File: src/rtl/iterative_divider_if.sv
// Request/result bus between the execute-stage issue logic and the iterative divider.
// The master issues operations and may cancel them; the slave is the divider.
interface iterative_divider_if #(
  parameter int WIDTH            = 32,
  parameter int ALUCONTROL_WIDTH = 6
);
  logic                        start;
  logic [ALUCONTROL_WIDTH-1:0] alu_control;
  logic [WIDTH-1:0]            dividend;
  logic [WIDTH-1:0]            divisor;
  logic                        cancel;
  logic                        busy;
  logic                        done;
  logic [WIDTH-1:0]            quotient;
  logic [WIDTH-1:0]            remainder;
  logic                        div_by_zero;

  modport master (
    output start, alu_control, dividend, divisor, cancel,
    input  busy, done, quotient, remainder, div_by_zero
  );

  modport slave (
    input  start, alu_control, dividend, divisor, cancel,
    output busy, done, quotient, remainder, div_by_zero
  );
endinterface

File: src/rtl/iterative_divider.sv
// Radix-2 restoring divider for UDIV/SDIV: one quotient bit per cycle, sign fix-up at the end.
// Results stay held until the next completed operation; cancel aborts without touching them.
module iterative_divider #(
  parameter int WIDTH            = 32,
  parameter int ALUCONTROL_WIDTH = 6
) (
  input  logic                 clk,
  input  logic                 reset,
  iterative_divider_if.slave   bus
);

  localparam logic [ALUCONTROL_WIDTH-1:0] OP_UDIV = ALUCONTROL_WIDTH'(6'b101110);
  localparam logic [ALUCONTROL_WIDTH-1:0] OP_SDIV = ALUCONTROL_WIDTH'(6'b101111);
  localparam int                          CNT_W   = (WIDTH > 1) ? $clog2(WIDTH) : 1;
  localparam logic [CNT_W-1:0]            CNT_LAST = CNT_W'(WIDTH - 1);

  typedef enum logic [2:0] {
    S_IDLE,
    S_PREP,
    S_ITER,
    S_FIX,
    S_DONE
  } state_e;

  state_e           state_q, state_d;

  logic             signed_q;
  logic             q_neg_q;
  logic             r_neg_q;
  logic             dbz_q;
  logic [WIDTH-1:0] opa_q;
  logic [WIDTH-1:0] opb_q;
  logic [WIDTH-1:0] dvd_q;
  logic [WIDTH-1:0] dvs_q;
  logic [WIDTH-1:0] rem_q;
  logic [WIDTH-1:0] quo_res_q;
  logic [WIDTH-1:0] rem_res_q;
  logic [CNT_W-1:0] cnt_q;

  logic             op_ok;
  logic             accept;
  logic             a_neg;
  logic             b_neg;
  logic [WIDTH-1:0] a_mag;
  logic [WIDTH-1:0] b_mag;
  logic [WIDTH:0]   shifted;
  logic [WIDTH:0]   trial;
  logic             commit;

  assign op_ok  = (bus.alu_control == OP_UDIV) || (bus.alu_control == OP_SDIV);
  assign accept = bus.start && op_ok && !bus.cancel &&
                  ((state_q == S_IDLE) || (state_q == S_DONE));

  assign a_neg = signed_q & opa_q[WIDTH-1];
  assign b_neg = signed_q & opb_q[WIDTH-1];
  assign a_mag = a_neg ? (~opa_q + 1'b1) : opa_q;
  assign b_mag = b_neg ? (~opb_q + 1'b1) : opb_q;

  // The partial remainder stays below the divisor, so WIDTH+1 bits hold the shifted value
  // and bit WIDTH of the difference is the borrow.
  assign shifted = {rem_q, dvd_q[WIDTH-1]};
  assign trial   = shifted - {1'b0, dvs_q};
  assign commit  = ~trial[WIDTH];

  always_ff @(posedge clk or negedge reset) begin
    if (!reset) begin
      state_q <= S_IDLE;
    end else begin
      // NOTE: every clocked register uses <= so all flops sample the same pre-edge values.
      state_q <= state_d;
    end
  end

  always_comb begin
    // NOTE: default first so that no path through the case leaves state_d unassigned (no latch).
    state_d = state_q;
    if (bus.cancel) begin
      state_d = S_IDLE;
    end else begin
      unique case (state_q)
        S_IDLE:  if (accept) state_d = S_PREP;
        S_PREP:  state_d = (opb_q == '0) ? S_DONE : S_ITER;
        S_ITER:  if (cnt_q == CNT_LAST) state_d = S_FIX;
        S_FIX:   state_d = S_DONE;
        S_DONE:  state_d = accept ? S_PREP : S_IDLE;
        default: state_d = S_IDLE;
      endcase
    end
  end

  always_ff @(posedge clk or negedge reset) begin
    if (!reset) begin
      signed_q  <= 1'b0;
      q_neg_q   <= 1'b0;
      r_neg_q   <= 1'b0;
      dbz_q     <= 1'b0;
      opa_q     <= '0;
      opb_q     <= '0;
      dvd_q     <= '0;
      dvs_q     <= '0;
      rem_q     <= '0;
      quo_res_q <= '0;
      rem_res_q <= '0;
      cnt_q     <= '0;
    end else begin
      if (accept) begin
        opa_q    <= bus.dividend;
        opb_q    <= bus.divisor;
        signed_q <= (bus.alu_control == OP_SDIV);
      end
      // A cancelled operation must leave the held results exactly as they were.
      if (!bus.cancel) begin
        unique case (state_q)
          S_PREP: begin
            dvd_q   <= a_mag;
            dvs_q   <= b_mag;
            rem_q   <= '0;
            cnt_q   <= '0;
            q_neg_q <= a_neg ^ b_neg;
            r_neg_q <= a_neg;
            if (opb_q == '0) begin
              quo_res_q <= '0;
              rem_res_q <= opa_q;
              dbz_q     <= 1'b1;
            end
          end
          S_ITER: begin
            rem_q <= commit ? trial[WIDTH-1:0] : shifted[WIDTH-1:0];
            dvd_q <= {dvd_q[WIDTH-2:0], commit};
            cnt_q <= cnt_q + CNT_W'(1);
          end
          S_FIX: begin
            quo_res_q <= q_neg_q ? (~dvd_q + 1'b1) : dvd_q;
            rem_res_q <= r_neg_q ? (~rem_q + 1'b1) : rem_q;
            dbz_q     <= 1'b0;
          end
          default: ;
        endcase
      end
    end
  end

  assign bus.busy        = (state_q == S_PREP) || (state_q == S_ITER) || (state_q == S_FIX);
  assign bus.done        = (state_q == S_DONE);
  assign bus.quotient    = quo_res_q;
  assign bus.remainder   = rem_res_q;
  assign bus.div_by_zero = dbz_q;

endmodule

File: src/flat_wrapper.sv
// flat-port wrapper written by rule: the top's interface ports become plain ports
module iterative_divider_flat 
#(
  parameter int WIDTH            = 32,
  parameter int ALUCONTROL_WIDTH = 6
)
  (clk, reset, bus_start, bus_alu_control, bus_dividend, bus_divisor, bus_cancel, bus_busy, bus_done, bus_quotient, bus_remainder, bus_div_by_zero);
  iterative_divider_if #(.WIDTH(WIDTH), .ALUCONTROL_WIDTH(ALUCONTROL_WIDTH)) bus_i ();
  input  logic clk;
  input  logic reset;
  input wire logic [$bits(bus_i.start)-1:0] bus_start;
  input wire logic [$bits(bus_i.alu_control)-1:0] bus_alu_control;
  input wire logic [$bits(bus_i.dividend)-1:0] bus_dividend;
  input wire logic [$bits(bus_i.divisor)-1:0] bus_divisor;
  input wire logic [$bits(bus_i.cancel)-1:0] bus_cancel;
  output wire logic [$bits(bus_i.busy)-1:0] bus_busy;
  output wire logic [$bits(bus_i.done)-1:0] bus_done;
  output wire logic [$bits(bus_i.quotient)-1:0] bus_quotient;
  output wire logic [$bits(bus_i.remainder)-1:0] bus_remainder;
  output wire logic [$bits(bus_i.div_by_zero)-1:0] bus_div_by_zero;
  assign bus_i.start = bus_start;
  assign bus_i.alu_control = bus_alu_control;
  assign bus_i.dividend = bus_dividend;
  assign bus_i.divisor = bus_divisor;
  assign bus_i.cancel = bus_cancel;
  assign bus_busy = bus_i.busy;
  assign bus_done = bus_i.done;
  assign bus_quotient = bus_i.quotient;
  assign bus_remainder = bus_i.remainder;
  assign bus_div_by_zero = bus_i.div_by_zero;
  iterative_divider #(.WIDTH(WIDTH), .ALUCONTROL_WIDTH(ALUCONTROL_WIDTH)) u_core (.clk(clk), .reset(reset), .bus(bus_i));
endmodule
File: config.mk
export PLATFORM = asap7
export DESIGN_NAME = iterative_divider_flat
export DESIGN_NICKNAME = d
export VERILOG_FILES = /design/src/rtl/iterative_divider_if.sv /design/src/rtl/iterative_divider.sv /design/src/flat_wrapper.sv
export SDC_FILE = /design/constraint.sdc
export NUM_CORES = 1
export LEC_CHECK = 0
export BUFFER_PORTS_ARGS = -buffer_cell BUFx2_ASAP7_75t_R
export CORE_MARGIN = 1
export CORE_UTILIZATION = 47
export CORNER = TC
export DETAILED_ROUTE_END_ITERATION = 7
export GPL_ROUTABILITY_DRIVEN = 0
export MAX_ROUTING_LAYER = M5
export PLACE_DENSITY = 0.69
export RECOVER_POWER = 100
export SYNTH_ARGS = -nofsm -noshare
export SYNTH_HDL_FRONTEND = slang
export SYNTH_SLANG_ARGS = --single-unit
File: constraint.sdc
# times in ps, capacitances in fF
create_clock -name clk -period 1030 [get_ports clk]
set_clock_uncertainty 10 [all_clocks]
set_input_delay 154.5 -clock clk [delete_from_list [all_inputs] [get_ports clk]]
set_output_delay 154.5 -clock clk [all_outputs]
set_load 5 [all_outputs]
==> metrics.md <==
| Metric | Value |
|---|---|
| Outcome | `complete, but fails checks` |
| Failing checks | `capacitance limit, slew limit` |
| Full die area | `586 um^2` |
| DR pass1 iterations | `6` |
| Number of setup violations in the final report | `0` |
| Final nets | `2,028` |
| Reg clk slew, reported paths | `between 15 and 20 ps` |
| H-tree Lvls | `1` |
| Final min period | `roughly 830 ps` |
| Core Rows | `81` |
| Asr flop ratio synth | `1.00` |
| Vias in the first global route | `14,500` |
| Ys Warns | `1` |
| # IOs | `141` |
| Wire per inst | `~2.3 um` |
| Detailed placement HPWL | `~3.5 mm` |
| Kind of critical path | `flip-flop to flip-flop` |
| ANT cells | `0` |
| Unrepaired setup endpoints after global routing | `false` |
| Hold Path Class | `flip-flop to flip-flop` |
| Yosys top cell by area | `DFFASRHQNx1` |
| Worst-margin pin slew | `591 ps` |
| Worst-Skew Late Latency | `87 ps` |
| Mapped Area | `232 um^2` |
| Grt ovf | `0` |
| Multi-input gate area | `127 um^2` |
| First-pass GRT wire length | `7.55 mm` |
| Peak supply drop | `1500 uV` |
| Setup crit end kind | `flip-flop` |
| DIE HEIGHT | `around 24 um` |
| Syn Area/Cell | `between 0.1 and 0.15 um^2` |
| Tot Pwr | `0.896 mW` |
| Via/cell ratio | `~7.6` |
| Critical Path End | `u_core.bus.remainder[0]$_DFFE_PN0P_` |
| TritonCTS Buffers | `16` |
| Leak | `198 nW` |
| Placed Area | `249 um^2` |
| Largest net degree at the start of global routing | `132` |
| Post-synthesis sequential area ratio | `0.386` |
| Port bufs | `140` |
| WP data arrival | `887 ps` |
| Share of cells above drive strength 1 | `0.304` |
| # DRC | `0` |
| Core Util, Final | `0.527` |
| Critical R2R Capture | `u_core.bus.remainder[0]$_DFFE_PN0P_` |
| Pins Over Slew Limit | `just over 300` |
| Core footprint | `~480 um^2` |
| Top post-synthesis cells by count | `DFFASRHQNx1 (236), AO21x1 (224), INVx1 (139)` |
| Post-route cell area | `around 260 um^2` |
| Synth-to-Final Area Change | `10.1%` |
| Sink Count | `236` |
| #FFs+latches synth | `236` |
| Wirelength, routed | `4.82 mm` |
| CTS tree | `built` |
| Synth top area share | `0.386` |
| Cts hold-fix bufs | `0` |
| Worst Path Max Fanout | `65` |
| Count leader, synth | `DFFASRHQNx1` |
| Root buffer cell | `BUFx8` |
| Max Cap Viol | `2` |
| Via count | `16,100` |
| Sequential standard cell area | `89.5 um^2` |
| Die width | `24.2 um` |
| Post-route ant nets | `0` |
| Maximum root-to-sink buffer count | `3` |
| CP startpoint kind | `flip-flop` |
| Worst r2r path cells | `12` |
| Final Hold Viols | `0` |
| Pwr dens | `around 3500 nW/um^2` |
| Tcrit/Tclk final | `0.810` |
| Total GRT Usage | `0.127` |
| Reg2reg setup slack | `196 ps` |
| Start point of the critical path | `u_core.opb_q[0]$_DFFE_PN0P_` |
| Library cells used by synthesis | `42` |
| Filler Cell Count | `2,522` |
| Initial Util | `0.479` |
| Post-synth top flop | `DFFASRHQNx1` |
| Postcts setup bufs | `0` |
| Cts repair resizes | `0` |
| FMAX | `1.20 GHz` |
| Worst Path Required | `1083 ps` |
| Slew Limit Headroom | `-0.848` |
| DRT iter0 DRCs | `462` |
| Reg-to-reg startpoint | `u_core.opb_q[0]$_DFFE_PN0P_` |
| Worst Hold Depth | `1` |
| Setup tns final | `0 ps` |
| Cell count after synthesis | `1,659` |
| Top post-synthesis cells by area | `DFFASRHQNx1 (39%), AO21x1 (8.5%), XNOR2x2 (8.4%), NOR2x1 (3.8%), OA211x2 (3.4%)` |
-- area by class of cell --
| class | instances | share of cell area |
|---|---|---|
| Multi-Input combinational cell | 1172 | 0.498 |
| Sequential cell | 236 | 0.351 |
| Tie cell | 236 | 0.0405 |
| Clock inverter | 7 | 0.00354 |
| Clock buffer | 19 | 0.0208 |
| Inverter | 140 | 0.0240 |
| Timing Repair Buffer | 151 | 0.0434 |
| Tap cell | 162 | 0.0185 |
-- worst max-delay path, cell delays in order (launching register included) --
cell and delay [ps]:
DFFASRHQNx1 84, AND5x1 60, AND4x1 47, AND3x1 42
AND3x1 54, AND4x1 61, AND3x1 39, AND5x1 57
AOI21x1 14, BUFx2 106, INVx1 156, OA211x2 50
AO21x1 18
-- cells by family after synthesis --
family	synth area share
AOI/OAI and AO/OA	0.236
buffers and inverters	0.0641
DFF	0.386
other	0.000189
xor gates and xnor gates	0.114
adders and majority gates	0.0128
and+or+nand+nor	0.187
-- metal layers --
metal  track usage  routed length [um]  vias to the layer above
M1               -                   -                     6086
M2           0.239                1850                     9058
M3           0.205                2420                      900
M4          0.0188                 451                      101
M5          0.0126                  98                        0
M6               -                   0                        0
M7               -                   0                        -
-- state kept, by name, summed over array words and instances, names as in the netlist --
register                flops
u_core.bus.quotient        32
u_core.bus.remainder       32
u_core.dvd_q               32
u_core.dvs_q               32
u_core.opa_q               32
u_core.opb_q               32
u_core.rem_q               32
u_core.cnt_q                5
u_core.state_q              3
u_core.bus.div_by_zero      1
u_core.q_neg_q              1
u_core.r_neg_q              1
u_core.signed_q             1
-- through the flow --
step	hold WS (ps)	setup WS [ps]	std cells
finish	47.8	196	2123
global route	49.7	164	2123
CTS	47.8	339	2122
detailed placement	47.8	286	2096
global placement	46.9	291	2096
floorplan	46.0	524	1894
-- how the worst min path moves through the flow --
| stage | start | endpoint | slack, ps |
|---|---|---|---|
| after CTS | u_core.bus.remainder[19]$_DFFE_PN0P_ | u_core.bus.remainder[19]$_DFFE_PN0P_ | 48 |
| after detailed placement | u_core.bus.remainder[21]$_DFFE_PN0P_ | u_core.bus.remainder[21]$_DFFE_PN0P_ | 48 |
| after floorplan | u_core.bus.remainder[1]$_DFFE_PN0P_ | u_core.bus.remainder[1]$_DFFE_PN0P_ | 46 |
| final | u_core.bus.remainder[19]$_DFFE_PN0P_ | u_core.bus.remainder[19]$_DFFE_PN0P_ | 48 |
| after global routing | u_core.bus.remainder[2]$_DFFE_PN0P_ | u_core.bus.remainder[2]$_DFFE_PN0P_ | 50 |
| after global placement | u_core.q_neg_q$_DFFE_PN0P_ | u_core.q_neg_q$_DFFE_PN0P_ | 47 |
-- power breakdown --
group	switching [mW]	internal [mW]
Sequential	0.0636	0.258
Clock	0.103	0.112
Combinational	0.149	0.210
-- layout by cell type (no fill, tap or decap), types with 4 or more instances in the layout --
master and instances:
OA21x2 37, AO221x1 12, DFFASRHQNx1 236, AO22x1 6, AND5x1 8, AO32x1 65
BUFx2 147, OR3x1 46, BUFx16f 14, OR2x2 29, NAND2x1 77, MAJx2 21
INVx1 140, TIEHIx1 236, AO21x1 224, AND2x2 88, BUFx3 5, OAI21x1 39
INVx3 4, XOR2x2 43, XNOR2x2 122, OA211x2 68, AND3x1 71, AOI21x1 51
AND4x1 25, NOR2x1 101, NAND3x1 16
(Power assumes the default switching activity.)
